--- src/rtl/stream_demux_if.sv ---
// rtl/stream_demux_if.sv - input stream, per-channel output bus and drop counter of stream_demux
//
// Signals:
//   s_valid/s_ready/s_data/s_last/s_sel : input packet stream, s_sel used on first beat only
//   m_valid/m_ready/m_data/m_last        : N_OUT output channels, channel k data at [k*DATA_W +: DATA_W]
//   drop_cnt                             : saturating count of packets dropped for a bad select
// Modports:
//   master : the side that feeds the input stream and consumes the outputs
//   slave  : the demultiplexer itself
interface stream_demux_if #(
    parameter int DATA_W = 8,
    parameter int N_OUT  = 8,
    parameter int SEL_W  = $clog2(N_OUT)
);
    logic                    s_valid;
    logic                    s_ready;
    logic [DATA_W-1:0]       s_data;
    logic                    s_last;
    logic [SEL_W-1:0]        s_sel;
    logic [N_OUT-1:0]        m_valid;
    logic [N_OUT-1:0]        m_ready;
    logic [N_OUT*DATA_W-1:0] m_data;
    logic [N_OUT-1:0]        m_last;
    logic [7:0]              drop_cnt;

    modport master (
        output s_valid, s_data, s_last, s_sel, m_ready,
        input  s_ready, m_valid, m_data, m_last, drop_cnt
    );

    modport slave (
        input  s_valid, s_data, s_last, s_sel, m_ready,
        output s_ready, m_valid, m_data, m_last, drop_cnt
    );
endinterface

--- src/rtl/stream_demux.sv ---
// rtl/stream_demux.sv - 1-to-N packet demultiplexer with per-channel register stage and drop counter
//
// Ports:
//   clk   : sole clock, rising edge
//   rst_n : asynchronous active-low reset
//   bus   : stream_demux_if.slave (input stream, N_OUT output channels, drop_cnt)
//
// The destination is latched on the first beat of a packet and held until the
// accepted last beat. Each channel owns a single register slot; a slot can be
// refilled on the same edge its current beat is consumed, so a channel with
// m_ready held high sustains one beat per cycle. Packets whose select is not a
// real channel are swallowed whole and counted.
module stream_demux #(
    parameter int DATA_W = 8,
    parameter int N_OUT  = 8
) (
    input  logic           clk,
    input  logic           rst_n,
    stream_demux_if.slave  bus
);
    localparam int SEL_W = $clog2(N_OUT);
    localparam logic [SEL_W:0] N_LIM = (SEL_W + 1)'(N_OUT);

    typedef enum logic [1:0] {
        IDLE  = 2'd0,
        ROUTE = 2'd1,
        DROP  = 2'd2
    } state_e;

    state_e                        state_q, state_d;
    logic [SEL_W-1:0]              route_q, route_d;
    logic [7:0]                    drop_cnt_q, drop_cnt_d;
    logic [N_OUT-1:0]              valid_q, valid_d;
    logic [N_OUT-1:0]              last_q, last_d;
    logic [N_OUT-1:0][DATA_W-1:0]  data_q, data_d;

    logic                          sel_ok;
    logic                          routing;
    logic [SEL_W-1:0]              tgt;
    logic [N_OUT-1:0]              tgt_oh;
    logic                          ch_free;
    logic                          s_ready;
    logic                          accept;

    // Target decode. The select is widened by one bit so the range check
    // also works when N_OUT is a power of two (every code valid). A one-hot
    // target avoids indexing the channel vectors with an out-of-range select.
    always_comb begin
        sel_ok  = ({1'b0, bus.s_sel} < N_LIM);
        tgt     = (state_q == IDLE) ? bus.s_sel : route_q;
        routing = (state_q == ROUTE) || ((state_q == IDLE) && sel_ok);
        tgt_oh  = '0;
        for (int k = 0; k < N_OUT; k++) begin
            tgt_oh[k] = routing && (tgt == SEL_W'(k));
        end
        // The target slot can take a beat if empty or being drained this edge.
        ch_free = |(tgt_oh & (~valid_q | bus.m_ready));
        s_ready = routing ? ch_free : 1'b1;
        accept  = bus.s_valid && s_ready;
    end

    // Per-channel slots: a load wins over a drain so a same-edge drain and
    // refill leaves the channel valid with the new beat.
    always_comb begin
        valid_d = valid_q;
        last_d  = last_q;
        data_d  = data_q;
        for (int k = 0; k < N_OUT; k++) begin
            if (accept && tgt_oh[k]) begin
                valid_d[k] = 1'b1;
                last_d[k]  = bus.s_last;
                data_d[k]  = bus.s_data;
            end else if (bus.m_ready[k]) begin
                valid_d[k] = 1'b0;
            end
        end
    end

    // Packet FSM: next state, latched route and drop counter.
    always_comb begin
        state_d    = state_q;
        route_d    = route_q;
        drop_cnt_d = drop_cnt_q;
        unique case (state_q)
            IDLE: begin
                if (accept) begin
                    if (sel_ok) begin
                        if (!bus.s_last) begin
                            route_d = bus.s_sel;
                            state_d = ROUTE;
                        end
                    end else begin
                        if (drop_cnt_q != 8'hFF) begin
                            drop_cnt_d = drop_cnt_q + 8'd1;
                        end
                        if (!bus.s_last) begin
                            state_d = DROP;
                        end
                    end
                end
            end
            ROUTE, DROP: begin
                if (accept && bus.s_last) begin
                    state_d = IDLE;
                end
            end
            default: begin
                state_d = IDLE;
            end
        endcase
    end

    always_ff @(posedge clk or negedge rst_n) begin
        if (!rst_n) begin
            state_q    <= IDLE;
            route_q    <= '0;
            drop_cnt_q <= '0;
            valid_q    <= '0;
            last_q     <= '0;
            data_q     <= '0;
        end else begin
            state_q    <= state_d;
            route_q    <= route_d;
            drop_cnt_q <= drop_cnt_d;
            valid_q    <= valid_d;
            last_q     <= last_d;
            data_q     <= data_d;
        end
    end

    assign bus.s_ready  = s_ready;
    assign bus.m_valid  = valid_q;
    assign bus.m_last   = last_q;
    assign bus.drop_cnt = drop_cnt_q;

    for (genvar k = 0; k < N_OUT; k++) begin : g_flat
        assign bus.m_data[k*DATA_W +: DATA_W] = data_q[k];
    end
endmodule

--- src/flat_wrapper.sv ---
// flat-port wrapper written by rule: the top's interface ports become plain ports
module stream_demux_flat 
#(
    parameter int DATA_W = 8,
    parameter int N_OUT  = 8
)
  (clk, rst_n, bus_s_valid, bus_s_data, bus_s_last, bus_s_sel, bus_m_ready, bus_s_ready, bus_m_valid, bus_m_data, bus_m_last, bus_drop_cnt);
  stream_demux_if #(.DATA_W(DATA_W), .N_OUT(N_OUT)) bus_i ();
  input  logic clk;
  input  logic rst_n;
  input wire logic [$bits(bus_i.s_valid)-1:0] bus_s_valid;
  input wire logic [$bits(bus_i.s_data)-1:0] bus_s_data;
  input wire logic [$bits(bus_i.s_last)-1:0] bus_s_last;
  input wire logic [$bits(bus_i.s_sel)-1:0] bus_s_sel;
  input wire logic [$bits(bus_i.m_ready)-1:0] bus_m_ready;
  output wire logic [$bits(bus_i.s_ready)-1:0] bus_s_ready;
  output wire logic [$bits(bus_i.m_valid)-1:0] bus_m_valid;
  output wire logic [$bits(bus_i.m_data)-1:0] bus_m_data;
  output wire logic [$bits(bus_i.m_last)-1:0] bus_m_last;
  output wire logic [$bits(bus_i.drop_cnt)-1:0] bus_drop_cnt;
  assign bus_i.s_valid = bus_s_valid;
  assign bus_i.s_data = bus_s_data;
  assign bus_i.s_last = bus_s_last;
  assign bus_i.s_sel = bus_s_sel;
  assign bus_i.m_ready = bus_m_ready;
  assign bus_s_ready = bus_i.s_ready;
  assign bus_m_valid = bus_i.m_valid;
  assign bus_m_data = bus_i.m_data;
  assign bus_m_last = bus_i.m_last;
  assign bus_drop_cnt = bus_i.drop_cnt;
  stream_demux #(.DATA_W(DATA_W), .N_OUT(N_OUT)) u_core (.clk(clk), .rst_n(rst_n), .bus(bus_i));
endmodule
--- config.mk ---
export PLATFORM = asap7
export DESIGN_NAME = stream_demux_flat
export DESIGN_NICKNAME = d
export VERILOG_FILES = /design/src/rtl/stream_demux_if.sv /design/src/rtl/stream_demux.sv /design/src/flat_wrapper.sv
export SDC_FILE = /design/constraint.sdc
export NUM_CORES = 1
export LEC_CHECK = 0
export CORE_ASPECT_RATIO = 1.75
export CORE_MARGIN = 1.5
export CORE_UTILIZATION = 28
export CORNER = WC
export DETAILED_ROUTE_END_ITERATION = 7
export DONT_BUFFER_PORTS = 1
export PLACE_DENSITY = 0.55
export SETUP_SLACK_MARGIN = 2.0
export SLEW_MARGIN = 10
export SYNTH_ARGS = -nofsm -noshare
export SYNTH_HDL_FRONTEND = slang
export SYNTH_SLANG_ARGS = --single-unit
--- constraint.sdc ---
# times in ps, capacitances in fF
create_clock -name clk -period 405 [get_ports clk]
set_input_delay 40.5 -clock clk [delete_from_list [all_inputs] [get_ports clk]]
set_output_delay 40.5 -clock clk [all_outputs]
set_load 10 [all_outputs]
--- asap7_excerpts/config.mk ---
# Excerpt of asap7/config.mk
# The design's config.mk overrides what is set with ?=.
export DONT_USE_CELLS          = *x1p*_ASAP7* *xp*_ASAP7*
export DONT_USE_CELLS          += SDF* ICG*
export MIN_ROUTING_LAYER       ?= M2
export MIN_CLK_ROUTING_LAYER   ?= M4
export MAX_ROUTING_LAYER       ?= M7
--- asap7_excerpts/tech.lef ---
# Excerpt of asap7/lef/asap7_tech_1x_201209.lef
LAYER M1
  TYPE ROUTING ;
  DIRECTION VERTICAL ;
  PITCH 0.036 ;
  WIDTH 0.018 ;
END M1
LAYER M2
  TYPE ROUTING ;
  DIRECTION HORIZONTAL ;
  WIDTH 0.018 ;
  PITCH 0.045 0.036 ;
END M2
LAYER M3
  TYPE ROUTING ;
  DIRECTION VERTICAL ;
  PITCH 0.036 ;
  WIDTH 0.018 ;
END M3
LAYER M4
  TYPE ROUTING ;
  DIRECTION HORIZONTAL ;
  PITCH 0.048 ;
  WIDTH 0.024 ;
END M4
LAYER M5
  TYPE ROUTING ;
  DIRECTION VERTICAL ;
  PITCH 0.048 ;
  WIDTH 0.024 ;
END M5
LAYER M6
  TYPE ROUTING ;
  DIRECTION HORIZONTAL ;
  PITCH 0.064 ;
  WIDTH 0.032 ;
END M6
LAYER M7
  TYPE ROUTING ;
  DIRECTION VERTICAL ;
  PITCH 0.064 ;
  WIDTH 0.032 ;
  TYPE ROUTING ;
  DIRECTION VERTICAL ;
END M7
# Excerpt of asap7/lef/asap7sc7p5t_28_R_1x_220121a.lef
SITE asap7sc7p5t
  CLASS CORE ;
  SIZE 0.054 BY 0.270 ;
END asap7sc7p5t
--- asap7_excerpts/setRC.tcl ---
# Excerpt of asap7/setRC.tcl
# kohm/um and fF/um, for estimates until the routed wires are extracted.
set_layer_rc -layer M2 -resistance 4.62311E-02 -capacitance 1.84542E-01
set_layer_rc -layer M3 -resistance 3.63251E-02 -capacitance 1.53955E-01
set_layer_rc -layer M4 -resistance 2.03083E-02 -capacitance 1.89434E-01
set_layer_rc -layer M5 -resistance 1.93005E-02 -capacitance 1.71593E-01
set_layer_rc -layer M6 -resistance 1.18619E-02 -capacitance 1.76146E-01
set_layer_rc -layer M7 -resistance 1.25311E-02 -capacitance 1.47030E-01
set_wire_rc -signal -resistance 3.23151E-02 -capacitance 1.73323E-01
set_wire_rc -clock -resistance 5.13971E-02 -capacitance 1.44549E-01
--- asap7_excerpts/cells.lib ---
/* Parts of the Liberty data used for synthesis and timing (excerpt, values as in the source). It
   holds, for a selection of cell families, the type with the most total area after synthesis of the
   first run. Some cells of the worst setup path after synthesis of the first run are included.
   Delay tables are given for some arcs of that path. Of an arc's conditions, only those that set
   its delay on the path are kept. Units and nominal conditions, the same in each file, are given
   once. Everything else is left out. */
/* asap7/lib/NLDM/asap7sc7p5t_AO_RVT_SS_nldm_211120.lib.gz */
library (asap7sc7p5t_AO_RVT_SS_nldm_211120) {
  delay_model : table_lookup;
  capacitive_load_unit (1,ff);
  leakage_power_unit : "1pW";
  time_unit : "1ps";
  voltage_unit : "1V";
  nom_temperature : 100;
  nom_voltage : 0.63;
  operating_conditions (PVT_0P63V_100C) {
    process : 1;
    temperature : 100;
    voltage : 0.63;
  }
  cell (AO21x1_ASAP7_75t_R) {
    area : 0.08748;
    leakage_power () {
      value : 1595.57;
    }
    pin (Y) {
      direction : output;
      function : "(A1 * A2) + (B)";
    }
    pin (A1) {
      direction : input;
      capacitance : 0.514506;
    }
    pin (A2) {
      direction : input;
      capacitance : 0.528252;
    }
    pin (B) {
      direction : input;
      capacitance : 0.529141;
    }
  }
}
/* asap7/lib/NLDM/asap7sc7p5t_INVBUF_RVT_SS_nldm_220122.lib.gz */
library (asap7sc7p5t_INVBUF_RVT_SS_nldm_211120) {
  cell (INVx1_ASAP7_75t_R) {
    area : 0.04374;
    leakage_power () {
      value : 707.158;
    }
    pin (Y) {
      direction : output;
      function : "!A";
    }
    pin (A) {
      direction : input;
      capacitance : 0.578766;
    }
  }
}
/* asap7/lib/NLDM/asap7sc7p5t_OA_RVT_SS_nldm_211120.lib.gz */
library (asap7sc7p5t_OA_RVT_SS_nldm_211120) {
  lu_table_template (delay_template_7x7_x1) {
    variable_1 : input_net_transition;
    variable_2 : total_output_net_capacitance;
  }
  cell (OA21x2_ASAP7_75t_R) {
    area : 0.10206;
    leakage_power () {
      value : 2495.68;
    }
    pin (Y) {
      direction : output;
      function : "(A1 * B) + (A2 * B)";
    }
    pin (A1) {
      direction : input;
      capacitance : 0.513005;
    }
    pin (A2) {
      direction : input;
      capacitance : 0.542924;
    }
    pin (B) {
      direction : input;
      capacitance : 0.531608;
    }
  }
  cell (OAI22x1_ASAP7_75t_R) {
    area : 0.1458;
    pin (Y) {
      direction : output;
      function : "(!A1 * !A2) + (!B1 * !B2)";
      timing () {
        related_pin : "B2";
        timing_sense : negative_unate;
        timing_type : combinational;
        when : "(A1 * A2 * !B1)";
        cell_rise (delay_template_7x7_x1) {
          index_1 ("5, 10, 20, 40, 80, 160, 320");
          index_2 ("0.72, 1.44, 2.88, 5.76, 11.52, 23.04, 46.08");
          values ( \
            "17.6772, 22.3749, 31.5162, 49.8177, 86.336, 159.267, 305.025", \
            "18.9897, 23.6786, 32.9529, 51.2652, 87.7583, 160.708, 306.467", \
            "21.9911, 26.6105, 35.9896, 54.3224, 90.6809, 163.766, 309.42", \
            "27.8868, 33.1101, 42.398, 60.7225, 97.0654, 169.92, 315.593", \
            "35.8354, 42.7211, 54.273, 73.6625, 110.118, 182.87, 327.724", \
            "46.125, 55.226, 70.5963, 96.1358, 136.715, 209.265, 354.239", \
            "60.4224, 72.1848, 92.2308, 125.768, 178.752, 261.712, 406.584" \
          );
        }
      }
    }
    pin (A1) {
      direction : input;
      capacitance : 0.986373;
    }
    pin (A2) {
      direction : input;
      capacitance : 1.12479;
    }
    pin (B1) {
      direction : input;
      capacitance : 0.900174;
    }
    pin (B2) {
      direction : input;
      capacitance : 1.03847;
    }
  }
}
/* asap7/lib/NLDM/asap7sc7p5t_SEQ_RVT_SS_nldm_220123.lib */
library (asap7sc7p5t_SEQ_RVT_SS_nldm_220123) {
  cell (DFFASRHQNx1_ASAP7_75t_R) {
    area : 0.37908;
    leakage_power () {
      value : 4004.39;
    }
    pin (QN) {
      direction : output;
      function : "IQN";
    }
    pin (CLK) {
      direction : input;
      capacitance : 0.433982;
    }
    pin (D) {
      direction : input;
      capacitance : 0.527811;
    }
    pin (RESETN) {
      direction : input;
      capacitance : 0.704025;
    }
    pin (SETN) {
      direction : input;
      capacitance : 1.02641;
    }
    ff (IQN,IQNN) {
      clear : "!SETN";
      clocked_on : "CLK";
      next_state : "!D";
      preset : "!RESETN";
    }
  }
}
/* asap7/lib/NLDM/asap7sc7p5t_SIMPLE_RVT_SS_nldm_211120.lib.gz */
library (asap7sc7p5t_SIMPLE_RVT_SS_nldm_211120) {
  lu_table_template (delay_template_7x7_x1) {
    variable_1 : input_net_transition;
    variable_2 : total_output_net_capacitance;
  }
  cell (AND2x4_ASAP7_75t_R) {
    area : 0.1458;
    pin (Y) {
      direction : output;
      function : "(A * B)";
      timing () {
        related_pin : "A";
        timing_sense : positive_unate;
        timing_type : combinational;
        cell_fall (delay_template_7x7_x1) {
          index_1 ("5, 10, 20, 40, 80, 160, 320");
          index_2 ("2.88, 5.76, 11.52, 23.04, 46.08, 92.16, 184.32");
          values ( \
            "28.6154, 33.2683, 41.2069, 55.7248, 83.9237, 139.918, 251.681", \
            "30.2668, 34.9419, 42.8763, 57.4039, 85.6072, 141.6, 253.367", \
            "33.8165, 38.4801, 46.4199, 60.959, 89.1822, 145.18, 256.948", \
            "41.166, 45.7894, 53.7064, 68.2705, 96.4793, 152.477, 264.248", \
            "52.9337, 57.8123, 65.9665, 80.587, 108.803, 164.814, 276.547", \
            "68.7094, 74.0895, 82.6853, 97.5509, 125.807, 181.814, 293.544", \
            "90.0822, 96.0803, 105.4, 120.829, 149.275, 205.306, 317.226" \
          );
        }
      }
    }
    pin (A) {
      direction : input;
      capacitance : 0.952813;
    }
    pin (B) {
      direction : input;
      capacitance : 0.914873;
    }
  }
  cell (OR3x1_ASAP7_75t_R) {
    area : 0.08748;
    leakage_power () {
      value : 1201.74;
    }
    pin (Y) {
      direction : output;
      function : "(A) + (B) + (C)";
    }
    pin (A) {
      direction : input;
      capacitance : 0.549179;
    }
    pin (B) {
      direction : input;
      capacitance : 0.510903;
    }
    pin (C) {
      direction : input;
      capacitance : 0.511424;
    }
  }
}
## Word level (Yosys, flattened, before mapping)

Cells that the tools add are included.

- Register bits: 85
- Output and inout bits: 89
- Logic and storage cells: 97
- Bits of input ports: 23

- Bitwise logic cells: 4
- Reduce and logical (&&, ||, !) cells: 33
- Eq/ne operators: 12
- Multiplexer cells: 22

Operator list:

| kind | count |
|---|---|
| $logic_and 1x1->1 | 18 |
| $mux 1 | 17 |
| $reduce_bool 2->1 | 8 |
| $eq 3x3->1 const B | 4 |
| $and 8x8->8 | 1 |
| $not 8->8 | 1 |
| $or 8x8->8 | 1 |
| $reduce_or 8->1 | 1 |
| $eq 3x2->1 const B | 2 |
| $mux 2 | 3 |
| $reduce_and 3->1 | 2 |
| $ne 2x1->1 const B | 2 |
| $pmux 2 s2 | 1 |
| $eq 3x1->1 const B | 1 |
| $logic_not 3->1 | 1 |
| $mux 3 | 1 |
| $eq 2x1->1 const B | 1 |
| $eq 2x2->1 const B | 1 |
| $logic_not 2->1 | 1 |
| $ne 2x2->1 const B | 1 |
| $reduce_or 2->1 | 1 |
| $logic_or 1x1->1 | 1 |
| $not 1->1 | 1 |

## Depth between registers and ports, before layout

Gate-level depths: netlist of the first run.

- Depth in word-level cells: 11
- Gate-level depth with buffers: 9
- Depth with buffers taken out: 7

## Worst setup path after synthesis of the first run

OpenSTA, ideal clock, no wires.

- Kind: register to register
- Start: reg u_core.state_q[0]
- End: reg u_core.route_q[0]
- Setup time: 34.7 ps
- Slack: -60.7 ps
- Path buffers: 2
- Data arrival time: 431.0 ps
- Stages on the path, launching flop included: 10
- Cells stage by stage: DFFASRHQNx1 > BUFx6f > AND2x4 > OAI22x1 > AO22x1 > AND4x2 > INVx3 > BUFx6f > NAND2x1 > AO21x1

- Cells in the longest elaborated chain, start to end: 9
- Elaborated cells on any way between the ends: 25
- Those cells by class: eq/ne: 8; mux: 2; bitwise: 1; reduce/logical: 14

Ends and longest elaborated chain:

| element | line | text |
|---|---|---|
| from (decl) | stream_demux.sv:30 | `state_e state_q, state_d;` |
| from (signal assigned) | stream_demux.sv:122 | `state_q <= state_d;` |
| $logic_not 2->1 | stream_demux.sv:50, stream_demux.sv:51 |  |
| $mux 3 | stream_demux.sv:50 | `tgt = (state_q == IDLE) ? bus.s_sel : route_q;` |
| $eq 3x1->1, or another cell as far along | stream_demux.sv:54 | `tgt_oh[k] = routing && (tgt == SEL_W'(k));` |
| $logic_and 1x1->1 | stream_demux.sv:54 |  |
| $and 8x8->8 | stream_demux.sv:57 | `ch_free = \|(tgt_oh & (~valid_q \| bus.m_ready));` |
| $reduce_or 8->1 | stream_demux.sv:57 |  |
| $mux 1 (*) | stream_demux.sv:58 | `s_ready = routing ? ch_free : 1'b1;` |
| via bus_s_ready | flat_wrapper.sv:16 | `output wire logic [$bits(bus_i.s_ready)-1:0] bus_s_ready;` |
| $logic_and 1x1->1 (*) | stream_demux.sv:59 | `accept = bus.s_valid && s_ready;` |
| $reduce_and 3->1 (no line) (*) | n/a |  |
| to (signal assigned) | stream_demux.sv:123 | `route_q <= route_d;` |
| to (decl) | stream_demux.sv:31 | `logic [SEL_W-1:0] route_q, route_d;` |

Mark *: on every way through the listed nets, which the timed path passes. The rest lies on a longest branch.
A chain may end at the register's enable or synchronous reset.

## Worst setup path after layout of the first run

- Start: reg u_core.state_q[0]
- End: reg u_core.data_q (netlist bit u_core.bus.m_data[60])

- Cells in the longest elaborated chain, start to end: 9
- Elaborated cells on any way between the ends: 25
- Those cells by class: eq/ne: 8; mux: 2; bitwise: 1; reduce/logical: 14

Ends and longest elaborated chain:

| element | line | text |
|---|---|---|
| $logic_not 2->1 | stream_demux.sv:50, stream_demux.sv:51 |  |
| $mux 3 | stream_demux.sv:50 |  |
| $eq 3x1->1, or another cell as far along | stream_demux.sv:54 |  |
| $logic_and 1x1->1 | stream_demux.sv:54 |  |
| $and 8x8->8 | stream_demux.sv:57 |  |
| $reduce_or 8->1 | stream_demux.sv:57 |  |
| $mux 1 | stream_demux.sv:58 |  |
| $logic_and 1x1->1 | stream_demux.sv:59 |  |
| $logic_and 1x1->1 (*) | stream_demux.sv:69 | `if (accept && tgt_oh[k]) begin` |
| to (signal assigned) | stream_demux.sv:127 | `data_q <= data_d;` |
| to (decl) | stream_demux.sv:35 | `logic [N_OUT-1:0][DATA_W-1:0] data_q, data_d;` |

Mark *: on every way between the ends. The rest lies on a longest branch, timed or not.

## Use of the excerpt's cells after synthesis of the first run

Cells by type:

| library cell | count | total area (µm²) |
|---|---|---|
| DFFASRHQNx1 | 84 | 31.843 |
| AO21x1 | 47 | 4.112 |
| OR3x1 | 46 | 4.024 |
| OA21x2 | 39 | 3.980 |
| INVx1 | 89 | 3.893 |
| OAI22x1 | 3 | 0.437 |
| AND2x4 | 1 | 0.146 |
| types not in the excerpt (20) | 107 | 9.973 |
| total | 416 | 58.407 |

## Cell delays on the worst setup path before layout of the first run

OpenSTA, ideal clock, no wires.

- Kind: register to register
- Launch clock arrival: 0.0 ps

Arcs:

| library cell | pins | transitions | input transition (ps) | load capacitance (fF) | arc delay (ps) | arrival at the output (ps) |
|---|---|---|---|---|---|---|
| DFFASRHQNx1 | CLK -> QN | rise -> fall | 0.0 | 1.12 | 83.7 | 83.7 |
| BUFx6f | A -> Y | fall -> fall | 40.5 | 6.71 | 40.1 | 123.8 |
| AND2x4 | A -> Y | fall -> fall | 19.2 | 7.49 | 40.6 | 164.4 |
| OAI22x1 | B2 -> Y | fall -> rise | 26.1 | 0.40 | 21.6 | 186.0 |
| AO22x1 | B2 -> Y | rise -> rise | 31.9 | 0.51 | 36.5 | 222.5 |
| AND4x2 | C -> Y | rise -> rise | 17.1 | 5.02 | 70.6 | 293.1 |
| INVx3 | A -> Y | rise -> fall | 51.5 | 5.95 | 29.4 | 322.6 |
| BUFx6f | A -> Y | fall -> fall | 31.3 | 15.38 | 45.1 | 367.6 |
| NAND2x1 | A -> Y | fall -> rise | 33.0 | 1.58 | 30.9 | 398.5 |
| AO21x1 | A2 -> Y | rise -> rise | 36.7 | 0.53 | 32.5 | 431.0 |

- Data arrival time: 431.0 ps
- Data required time: 370.3 ps
- Slack: -60.7 ps

==> summary.md, run 1 <==
| Metric | Value |
|---|---|
| Outcome | finished with violations |
| Violations in the final reports | negative setup slack |
| Total Routing Usage GR | 6.672% |
| Relative slew slack | a little under a third |
| Area share of the largest cell type after synthesis | between 50 and 60% |
| Data required time of the worst path | 472 ps |
| Area of the core region | around 200 sq um |
| TritonCTS clock tree | done |
| Amount of wire on M3 after detailed routing | slightly above 900 um |
| Number of placement rows | 70 |
| Sort of element at the start of the critical path | flop |
| Synth Instances | ~420 |
| Number of maximum-capacitance violations | 0 |
| Switching component of the power | between 700 and 800 uW |
| Clock latency reported for the late side of the worst-skew pair | roughly 96 ps |
| Weighted congestion reported at the end of routability-driven placement | 0.5495 |
| Synth Register Bits | 84 |
| Critical Path, Cell by Cell | BUFx6f, AND2x2, OR3x1, AO21x1, AND4x2, BUFx2, BUFx6f, BUFx16f, NOR2x2, OA21x2 |
| Number of H-tree levels | 3 |
| Synth-to-layout area growth | 40.32% |
| Switching power share of the total | a little over 50% |
| Category of the most critical setup path | flop to flop |
| Final Hold Vio Count | 0 |
| Largest clock skew in the final design | about 7.4 ps |
| Final ANT Viol Nets | 0 |
| GRT Max-Usage Layer | M3 |
| Starting Density | between 20% and 30% |
| Achievable frequency | 1.942 GHz |
| Non-filler instance count after layout | 815 |
| R2R cell count | 10 |
| DRC violations left | 0 |
| Setup ws final | -109.8 ps |
| Wire length of the first global-routing pass | approximately 2500 um |
| Via count of the routed design | approximately 4800 |
| Horiz. Die Dim | 13.92 um |
| Cell taking the most area after synthesis | DFFASRHQNx1_ASAP7_75t_R |
| Period Utilization, post-route | 127.1% |
| Post-placement cell count | about 740 |
| Mean instance size in the synthesized netlist | 0.1404 sq um |
| Share of power burned in combinational logic | slightly below 70% |
| Final cell utilization of the core | between 30% and 40% |
| LEAKAGE | roughly 800 nW |
| IO Count | 112 |
| Kind of end point of the critical path | flop |
| Pin slew with the least headroom to its limit | around 220 ps |
| Min cycle time layout | slightly above 500 ps |
| Dominant cell type by count on the critical path | BUFx6f_ASAP7_75t_R |
| Unrepaired setup endpoints after global routing | yes |
| Number of buffers created by CTS | 9 |
| Critical path origin | u_core.state_q[0]$_DFFE_PN0P_ |
| Via count of the first global-routing pass | ~4500 |
| Height of the die | 22.11 um |
| Most frequent standard cell in the layout excluding fill and tap cells | BUFx2_ASAP7_75t_R |
| Total of buffers placed on input and output ports | 0 |
| Slowest Stage Delay on Critical Path | 99 ps |
| Ant. Diodes | 0 |
| Cell area power density | roughly 18000 mW/mm^2 |
| Proportion of layout cells with a drive suffix above 1 | 37.04% |
| Detailed-route wire length per cell | approximately 2.1 um |
| Number of detailed-route iterations in the first pass | 3 |
| CP max-delay cell | DFFASRHQNx1_ASAP7_75t_R |
| Routed length on M2 | between 500 and 600 um |
| Setup slack of the worst register-to-register path | -110 ps |
| Detail Route M4 WL | ~140 um |
| Clock power frac | roughly 7.3% |
| GRT M3 Usage | between 10% and 20% |
| Maximum clock path buffer count | 2 |
| M2 track demand over resource in global routing | between 10% and 20% |
| Part of the total power dissipated in sequential elements | a little under a quarter |
| Grt total ovfl | 0 |
| Data arrival time at the worst-slack endpoint | about 580 ps |
| Commonest cells after routing, fill and taps aside | 142 x BUFx2_ASAP7_75t_R, 89 x INVx1_ASAP7_75t_R, 84 x DFFASRHQNx1_ASAP7_75t_R, 84 x TIEHIx1_ASAP7_75t_R, 47 x AO21x1_ASAP7_75t_R |
| Filler cell count | 1050 |
| Yosys warnings | 1 |
| GRT M4 Usage | 1.648% |
| Proportion of synthesized chip area in sequential cells | a little over half |
| Largest driver fanout on the critical path | 22 |
| Worst hold path type | input pin to asynchronous set/reset pin |
| Clk root buf | BUFx4_ASAP7_75t_R |
| Die area | approximately 310 sq um |
| Worst IR drop on VDD | 5303 uV |
| R2R Path End | u_core.bus.m_data[60]$_DFFE_PN0P_ |
| Hold Worst Slack | 4.143 ps |
| Pint | ~730 uW |
| Worst setup endpoint | u_core.bus.m_data[60]$_DFFE_PN0P_ |
| Final wirelength | ~1700 um |
| Synthesized cell area | 58.41 sq um |
| Final number of max-transition violations | 0 |
| Final Net Count | slightly below 700 |
| Design Power | between 1 and 1.5 mW |
| Clock slew at the register clock pins of the worst setup and hold paths | between 30 and 40 ps |
| Count of unique library cells instantiated by Yosys | 27 |
| Clock Sinks | 84 |
| Maximum number of pins on one net before global-route repair | 85 |
| Number of endpoints failing setup at the final stage | 85 |
| Detailed Place HPWL | 1217 um |
| Most area-consuming cells after synthesis | DFFASRHQNx1_ASAP7_75t_R 55%, AO21x1_ASAP7_75t_R 7.0%, OR3x1_ASAP7_75t_R 6.9%, OA21x2_ASAP7_75t_R 6.8%, INVx1_ASAP7_75t_R 6.7% |
| Reg2Reg Launch Point | u_core.state_q[0]$_DFFE_PN0P_ |
| Starting DRC count in detailed routing | between 100 and 150 |
| Vias per std cell | 5.858 |
how the worst min path moves through the flow:
stage	start	end	slack [ps]
2_1_floorplan	rst_n	u_core.bus.m_data[0]$_DFFE_PN0P_	12
3_3_place_gp	rst_n	u_core.bus.m_data[33]$_DFFE_PN0P_	15
3_5_place_dp	rst_n	u_core.bus.m_data[35]$_DFFE_PN0P_	15
4_1_cts	bus_m_ready[5]	u_core.bus.m_valid[5]$_DFFE_PN0P_	0.6
5_1_grt	bus_m_ready[1]	u_core.bus.m_valid[1]$_DFFE_PN0P_	0.6
6_report	rst_n	u_core.bus.m_data[33]$_DFFE_PN0P_	4
layer usage:
metal  share of wire (%)  vias to the layer above
M7                     0                        -
M6                     0                        0
M5                   5.9                        0
M4                   7.9                       89
M3                    54                      317
M2                    32                     2616
M1                     -                     1752
state kept, by name, summed over array words and instances, names as in the netlist:
name	cells
u_core.bus.m_last	8
u_core.bus.m_valid	8
u_core.state_q	1
u_core.bus.m_data	64
u_core.route_q	3
synth_stat cells:
master / count
INVx1_ASAP7_75t_R: 89
DFFASRHQNx1_ASAP7_75t_R: 84
AO21x1_ASAP7_75t_R: 47
OR3x1_ASAP7_75t_R: 46
AND3x1_ASAP7_75t_R: 44
OA21x2_ASAP7_75t_R: 39
BUFx2_ASAP7_75t_R: 18
NAND2x1_ASAP7_75t_R: 10
NOR2x1_ASAP7_75t_R: 7
NOR2x2_ASAP7_75t_R: 4
AO22x1_ASAP7_75t_R: 3
BUFx3_ASAP7_75t_R: 3
NAND2x2_ASAP7_75t_R: 3
OAI22x1_ASAP7_75t_R: 3
AO21x2_ASAP7_75t_R: 2
BUFx6f_ASAP7_75t_R: 2
OAI21x1_ASAP7_75t_R: 2
AND2x4_ASAP7_75t_R: 1
AND4x2_ASAP7_75t_R: 1
AOI21x1_ASAP7_75t_R: 1
BUFx12f_ASAP7_75t_R: 1
BUFx4f_ASAP7_75t_R: 1
INVx2_ASAP7_75t_R: 1
INVx3_ASAP7_75t_R: 1
OR2x2_ASAP7_75t_R: 1
TIEHIx1_ASAP7_75t_R: 1
TIELOx1_ASAP7_75t_R: 1
cell families after synthesis:
kind of cell | share of synthesized area, %
AND/OR/NAND/NOR | 18.37
buffers and inverters | 10.73
AO/OA/AOI/OAI | 16.23
flip-flops | 54.52
other | 0.1498
area by class of cell:
type                            count  area [sq um]  area share (%)
Timing Repair Buffer              170         14.96           18.25
Sequential cell                    84         31.84           38.85
Multi-Input combinational cell    222         21.45           26.17
Inverter                           91         4.053           4.946
Clock inverter                      7        0.6269          0.7650
Tie cell                           92         4.024           4.910
Tap cell                          140         4.082           4.981
Clock buffer                        9        0.9185           1.121
stage by stage:
stage                     setup WS [ps]  TNS [ps]  cell area, sq um
after floorplan                  -53.06     -3476             62.53
after global placement           -90.85     -6899             73.60
after detailed placement         -98.18     -7631             73.60
after CTS                        -105.3     -7498             81.17
after global routing             -121.0     -8729             81.95
final                            -109.8     -7973             81.95
timing repair:
action	in CTS	in global routing
endpoints found under the hold margin	168	1
setup buffers	8	4
endpoints found under the setup margin	85	85
hold buffers	36	1
cloned	10	1
pin swaps	13	5
power by group through the flow:
stage / Combinational (mW) / Sequential (mW) / Clock [mW]
floorplan: 0.711 / 0.349 / 0
global placement: 0.863 / 0.354 / 0
detailed placement: 0.868 / 0.355 / 0
CTS: 1.01 / 0.347 / 0.111
global route: 1.07 / 0.351 / 0.117
finish: 1.04 / 0.347 / 0.110
worst max-delay path, delay by kind of cell (launching register included):
kind | cells | cell delay, ps
simple gates | 4 | 155
buf+inv | 4 | 147
flops | 1 | 99
compound gates | 2 | 77
Power figures use the tool's default switching activity.
==> run 2: changes to the inputs <==
TNS_END_PERCENT = 30   (was default)
==> run 2 against run 1 <==
The run still ends with negative setup slack unresolved. Sequential cell count unchanged. Sequential power about the same. Critical path type is now flop to primary output. Fmax is 0.76% lower.
==> summary.md, run 2 (synthesis results as in run 1) <==
| Metric | Value |
|---|---|
| Period Utilization, post-route | 128.1% (+0.97 points) |
| Final Cell Area | 81.84 sq um (-0.14%) |
| Grt total ovfl | 0 (unchanged) |
| Unrepaired setup endpoints after global routing | yes |
| R2R Path End | u_core.bus.m_data[1]$_DFFE_PN0P_ |
| Number of endpoints failing setup at the final stage | 85 (unchanged) |
| Slowest Stage Delay on Critical Path | 98 ps (about the same) |
| Clock Sinks | 84 (unchanged) |
| Total of buffers placed on input and output ports | 0 (unchanged) |
| CP max-delay cell | DFFASRHQNx1_ASAP7_75t_R |
| Weighted congestion reported at the end of routability-driven placement | 0.5237 (-4.7%) |
| Via count of the routed design | 4787 (+0.27%) |
| Total Routing Usage GR | 6.687% (+0.015 points) |
| Sort of element at the start of the critical path | flop |
| Critical path origin | u_core.state_q[0]$_DFFE_PN0P_ |
| LEAKAGE | 810.2 nW (+0.78%) |
| Relative slew slack | 34.91% (+4.4 points) |
| Setup TNS | -7596 ps (+376.5 ps) |
| Number of detailed-route iterations in the first pass | 4 (+1) |
| Number of H-tree levels | 3 (unchanged) |
| Starting DRC count in detailed routing | 87 (-14%) |
| IO Count | 112 (unchanged) |
| Category of the most critical setup path | flop to primary output |
| Violations in the final reports | negative setup slack |
| Via count of the first global-routing pass | 4444 (-0.71%) |
| Most frequent standard cell in the layout excluding fill and tap cells | BUFx2_ASAP7_75t_R |
| Final ANT Viol Nets | 0 (unchanged) |
| Final number of max-transition violations | 0 (unchanged) |
| Total number of cells along the worst setup path | 9 (-1) |
| Maximum number of pins on one net before global-route repair | 85 (unchanged) |
| Ant. Diodes | 0 (unchanged) |
| Outcome | finished with violations |
| Die area | 307.6 sq um (unchanged) |
| Detailed Place HPWL | 1223 um (+0.44%) |
| Final Hold Vio Count | 0 (unchanged) |
| Kind of end point of the critical path | primary output |
| Cell area power density | 17820 mW/mm^2 (-2.3%) |
| Data required time of the worst path | 365 ps (-107 ps) |
| Wire length of the first global-routing pass | 2548 um (+0.35%) |
| Pin slew with the least headroom to its limit | 208.3 ps (-14.19 ps) |
| Design Power | 1.459 mW (-2.4%) |
| Maximum clock path buffer count | 2 (unchanged) |
| Worst setup endpoint | bus_s_ready |
| Worst hold path type | input pin to asynchronous set/reset pin |
| Vias per std cell | 5.903 (+0.77%) |
| Number of buffers created by CTS | 9 (unchanged) |
| Worst IR drop on VDD | 5611 uV (+5.8%) |
| Hold Worst Slack | 2.655 ps (-1.488 ps) |
| Detailed-route wire length per cell | 2.120 um (+0.73%) |
| Setup ws final | -113.8 ps (-3.919 ps) |
| Min cycle time layout | 518.8 ps (+3.919 ps) |
| Number of buffer and inverter stages on the critical path | 5 (+1) |
| Clock latency reported for the late side of the worst-skew pair | 94 ps (-2 ps) |
| Final Net Count | 691 (-0.29%) |
| Proportion of layout cells with a drive suffix above 1 | 36.96% (-0.077 points) |
| Largest clock skew in the final design | 5.825 ps (-1.582 ps) |
| Critical Path, Cell by Cell | BUFx6f, BUFx6f, AND3x4, AOI21x1, AO21x1, AND4x2, INVx4, BUFx12f, BUFx12f |
| Height of the die | 22.11 um (unchanged) |
| Number of maximum-capacitance violations | 0 (unchanged) |
| Reg2Reg Launch Point | u_core.state_q[0]$_DFFE_PN0P_ |
| Setup slack of the worst register-to-register path | -112 ps (-2 ps) |
| Area of the core region | 205.1 sq um (unchanged) |
| Starting Density | 28.47% (unchanged) |
| Largest driver fanout on the critical path | 7 (-68%) |
| Flip-flop count of the largest register after layout | 64 (unchanged) |
| Clock slew at the register clock pins of the worst setup and hold paths | 39 ps (about the same) |
| Crit-path leading delay family | buffers and inverters |
| Horiz. Die Dim | 13.92 um (unchanged) |
| Final wirelength | 1719 um (+0.23%) |
| TritonCTS clock tree | done |
| Detail Route M4 WL | 130 um (-3.7%) |
| Clk root buf | BUFx4_ASAP7_75t_R |
| Data arrival time at the worst-slack endpoint | 478 ps (-103 ps) |
| Commonest cells after routing, fill and taps aside | 139 x BUFx2_ASAP7_75t_R, 89 x INVx1_ASAP7_75t_R, 84 x DFFASRHQNx1_ASAP7_75t_R, 84 x TIEHIx1_ASAP7_75t_R, 47 x AO21x1_ASAP7_75t_R |
| Achievable frequency | 1.928 GHz (-0.76%) |
| Filler cell count | 1046 (-0.38%) |
| Synth-to-layout area growth | 40.12% |
| Placed instance area | 73.95 sq um (+0.48%) |
| R2R cell count | 12 (+2) |
| Number of placement rows | 70 (unchanged) |
| DRC violations left | 0 (unchanged) |
| Routed length on M2 | 564 um (+2.5%) |
| Amount of wire on M3 after detailed routing | 922 um (-0.65%) |
[run 2: where the power goes]
part           switching [mW]  internal, mW  leakage, nW
Combinational           0.655         0.351          594
Clock                  0.0638        0.0414         23.1
Sequential             0.0299         0.317          193
Total                   0.748         0.709          810
[run 2: metrics by stage]
| step | cells | util, % | setup slack, ps |
|---|---|---|---|
| CTS | 804 | 39.25 | -116.3 |
| finish | 811 | 39.89 | -113.8 |
| detailed placement | 740 | 36.05 | -70.38 |
| floorplan | 506 | - | -53.06 |
| global placement | 740 | 36.05 | -63.66 |
| global route | 811 | 39.89 | -127.9 |
[run 2: cell type report]
cell class	instances	area [sq um]	share of cell area [%]
Inverter	91	4.039	4.935
Sequential cell	84	31.84	38.91
Tie cell	92	4.024	4.917
Clock inverter	4	0.3208	0.3919
Tap cell	140	4.082	4.988
Multi-Input combinational cell	222	21.67	26.47
Timing Repair Buffer	168	14.77	18.05
Clock buffer	10	1.094	1.336
[run 2: how the worst min path moves through the flow]
stage	start	endpoint	slack, ps
detailed placement	rst_n	u_core.bus.m_data[32]$_DFFE_PN0P_	15
finish	rst_n	u_core.bus.m_data[33]$_DFFE_PN0P_	3
global route	bus_s_valid	u_core.route_q[2]$_DFFE_PN0P_	1
global placement	rst_n	u_core.bus.m_data[38]$_DFFE_PN0P_	16
CTS	bus_m_ready[6]	u_core.bus.m_valid[6]$_DFFE_PN0P_	0.03
floorplan	rst_n	u_core.bus.m_data[0]$_DFFE_PN0P_	12
[run 2: repair_timing]
item                       4_1_cts  5_1_grt
setup buffers                    6        2
setup endpoints to repair       85       85
hold endpoints to repair       168        1
cloned                           7        4
pin swaps                       27       20
hold buffers                    37        1
[run 2: tightest hold or removal path, stage by stage]
cell               delay (ps)
BUFx2_ASAP7_75t_R          20
BUFx8_ASAP7_75t_R          29
BUFx8_ASAP7_75t_R          65
[run 2: metal layers]
layer / vias up / part of all wire, % / global-route usage, %
M4: 93 / 7.6 / 1.648
M1: 1746 / - / -
M5: 0 / 5.9 / 2.913
M7: - / 0 / 0
M2: 2642 / 33 / 12.88
M3: 306 / 54 / 14.90
M6: 0 / 0 / 0
==> run 3: changes to the inputs <==
CTS_BUF_LIST = BUFx8_ASAP7_75t_R BUFx16f_ASAP7_75t_R   (was default)
SLEW_MARGIN = default   (was 10)
==> run 3 against run 2 <==
The flow finishes with violations (negative hold slack, negative setup slack). Non-clock buffer count shrank 8. Sequential share of layout area grew 0.20 points. Via count shrank 2.1%. Sequential power is essentially flat. Count of clock-buffer cells in the layout is the same. Cell count shrank 1.1%. Critical path depth grew 1. Sequential cell count is the same. Critical endpoint is now u_core.bus.m_data[59]$_DFFE_PN0P_.
==> summary.md, run 3 (synthesis results as in run 1) <==
| Metric | Value |
|---|---|
| Clk root buf | BUFx8_ASAP7_75t_R |
| Area of the core region | 205.1 sq um (unchanged) |
| Worst IR drop on VDD | 5771 uV (+2.9%) |
| Ant. Diodes | 0 (unchanged) |
| Clock Sinks | 84 (unchanged) |
| Sort of element at the start of the critical path | flop |
| Horiz. Die Dim | 13.92 um (unchanged) |
| R2R cell count | 10 (-2) |
| Maximum number of pins on one net before global-route repair | 85 (unchanged) |
| Filler cell count | 1049 (+0.29%) |
| DRC violations left | 0 (unchanged) |
| Category of the most critical setup path | flop to flop |
| Data arrival time at the worst-slack endpoint | 549 ps (+71 ps) |
| Starting DRC count in detailed routing | 69 (-21%) |
| Via count of the routed design | 4687 (-2.1%) |
| Kind of end point of the critical path | flop |
| Number of placement rows | 70 (unchanged) |
| Most frequent standard cell in the layout excluding fill and tap cells | BUFx2_ASAP7_75t_R |
| Data required time of the worst path | 453 ps (+88 ps) |
| Number of endpoints failing setup at the final stage | 85 (unchanged) |
| Vias per std cell | 5.844 (-0.99%) |
| Hold Worst Slack | -0.8010 ps (-3.456 ps) |
| TritonCTS clock tree | done |
| Achievable frequency | 1.993 GHz (+3.4%) |
| Total of buffers placed on input and output ports | 0 (unchanged) |
| Worst hold path type | input pin to asynchronous set/reset pin |
| Wire length of the first global-routing pass | 2550 um (about the same) |
| Setup ws final | -96.66 ps (+17.11 ps) |
| Largest driver fanout on the critical path | 15 (+8) |
| Crit-path leading delay family | simple AND/OR/NAND/NOR gates |
| Number of buffer and inverter stages on the critical path | 4 (-1) |
| Final cell utilization of the core | 39.69% (-0.20 points) |
| Starting Density | 28.47% (unchanged) |
| Final wirelength | 1746 um (+1.6%) |
| Total number of cells along the worst setup path | 10 (+1) |
| Flip-flop count of the largest register after layout | 64 (unchanged) |
| Slowest Stage Delay on Critical Path | 93 ps (-5 ps) |
| Clock latency reported for the late side of the worst-skew pair | 78 ps (-16 ps) |
| Setup slack of the worst register-to-register path | -97 ps (+15 ps) |
| Via count of the first global-routing pass | 4425 (-0.43%) |
| Outcome | finished with violations |
| Pin slew with the least headroom to its limit | 209.7 ps (+1.423 ps) |
| Proportion of layout cells with a drive suffix above 1 | 35.95% (-1.0 points) |
| Number of detailed-route iterations in the first pass | 3 (-1) |
| Number of buffers created by CTS | 9 (unchanged) |
| Dominant cell type by count on the critical path | BUFx6f_ASAP7_75t_R |
| Number of H-tree levels | 3 (unchanged) |
| Clock slew at the register clock pins of the worst setup and hold paths | 25 ps (-14 ps) |
| Weighted congestion reported at the end of routability-driven placement | 0.5237 (unchanged) |
| Critical Path, Cell by Cell | BUFx6f, AND2x4, OR3x1, AO22x1, AND4x2, BUFx3, BUFx6f, BUFx12f, NOR2x2, OA21x2 |
| Violations in the final reports | negative hold slack, negative setup slack |
| Largest clock skew in the final design | 4.802 ps (-1.023 ps) |
| Final ANT Viol Nets | 0 (unchanged) |
| Unrepaired setup endpoints after global routing | yes |
| Synth-to-layout area growth | 39.42% |
| Non-filler instance count after layout | 802 (-1.1%) |
| LEAKAGE | 806.3 nW (-0.48%) |
| Period Utilization, post-route | 123.9% (-4.2 points) |
| Commonest cells after routing, fill and taps aside | 130 x BUFx2_ASAP7_75t_R, 89 x INVx1_ASAP7_75t_R, 84 x DFFASRHQNx1_ASAP7_75t_R, 84 x TIEHIx1_ASAP7_75t_R, 47 x AO21x1_ASAP7_75t_R |
| CP max-delay cell | DFFASRHQNx1_ASAP7_75t_R |
| Setup TNS | -7018 ps (+578.0 ps) |
| Final Hold Vio Count | 3 (+3) |
| Detailed-route wire length per cell | 2.177 um (+2.7%) |
| Final number of max-transition violations | 0 (unchanged) |
| Total Routing Usage GR | 6.739% (+0.051 points) |
| Number of maximum-capacitance violations | 0 (unchanged) |
| Relative slew slack | 34.46% (-0.44 points) |
| IO Count | 112 (unchanged) |
| Detailed Place HPWL | 1223 um (unchanged) |
| Die area | 307.6 sq um (unchanged) |
| Height of the die | 22.11 um (unchanged) |
| Cell area power density | 18120 mW/mm^2 (+1.7%) |
| Post-placement cell count | 740 (unchanged) |
| Maximum clock path buffer count | 2 (unchanged) |
| Final Net Count | 682 (-1.3%) |
| Grt total ovfl | 0 (unchanged) |
| Min cycle time layout | 501.7 ps (-17.11 ps) |
-- run 3: cell count changes in the layout (fill, tap and decap cells not counted), sizes merged --
| cell | previous run | this run |
|---|---|---|
| BUF | 178 | 170 |
| NAND2 | 17 | 16 |
-- run 3: final timing paths --
check	start	endpoint
worst max-delay path	u_core.state_q[0]$_DFFE_PN0P_	u_core.bus.m_data[59]$_DFFE_PN0P_
worst min-delay path	rst_n	u_core.bus.m_data[32]$_DFFE_PN0P_
worst max register to register	u_core.state_q[0]$_DFFE_PN0P_	u_core.bus.m_data[59]$_DFFE_PN0P_
worst min register to register	u_core.bus.m_data[15]$_DFFE_PN0P_	u_core.bus.m_data[15]$_DFFE_PN0P_
max in group asynchronous	rst_n	u_core.bus.m_data[2]$_DFFE_PN0P_
min in group clk	bus_m_ready[2]	u_core.bus.m_valid[2]$_DFFE_PN0P_
-- run 3: final cells by class --
class | count | area, sq um | area share, %
flip-flops and latches | 84 | 31.84 | 39.10
multi-input cells | 221 | 21.46 | 26.36
repair buffers | 160 | 13.91 | 17.08
well taps | 140 | 4.082 | 5.013
inverters | 91 | 4.039 | 4.960
tie cells | 92 | 4.024 | 4.942
clock buffers | 10 | 1.750 | 2.149
clock inverters | 4 | 0.3208 | 0.3939
-- run 3: report_power, final --
part,switching (mW),internal (mW),total (mW)
clock,0.0662,0.0690,0.135
combinational,0.651,0.339,0.991
sequential,0.0300,0.319,0.349
total,0.748,0.727,1.48
-- run 3: what timing repair did --
item	4_1_cts	5_1_grt
endpoints found under the setup margin	85	85
hold buffers	28	3
pin swaps	14	15
hold endpoints to repair	132	3
setup buffers	5	1
gates cloned	8	3
-- run 3: routing by layer --
| layer | global-route usage [%] | wire length, um |
|---|---|---|
| M7 | 0 | 0 |
| M6 | 0 | 0 |
| M5 | 2.653 | 94 |
| M4 | 1.929 | 145 |
| M3 | 15.24 | 943 |
| M2 | 12.71 | 563 |
-- run 3: through the flow --
step / worst slack, ps / area, sq um / power (mW)
2_1_floorplan: -53.06 / 62.53 / 1.060
3_3_place_gp: -63.66 / 73.95 / 1.218
3_5_place_dp: -70.38 / 73.95 / 1.225
4_1_cts: -94.20 / 80.35 / 1.441
5_1_grt: -104.9 / 81.43 / 1.519
6_report: -96.66 / 81.43 / 1.476
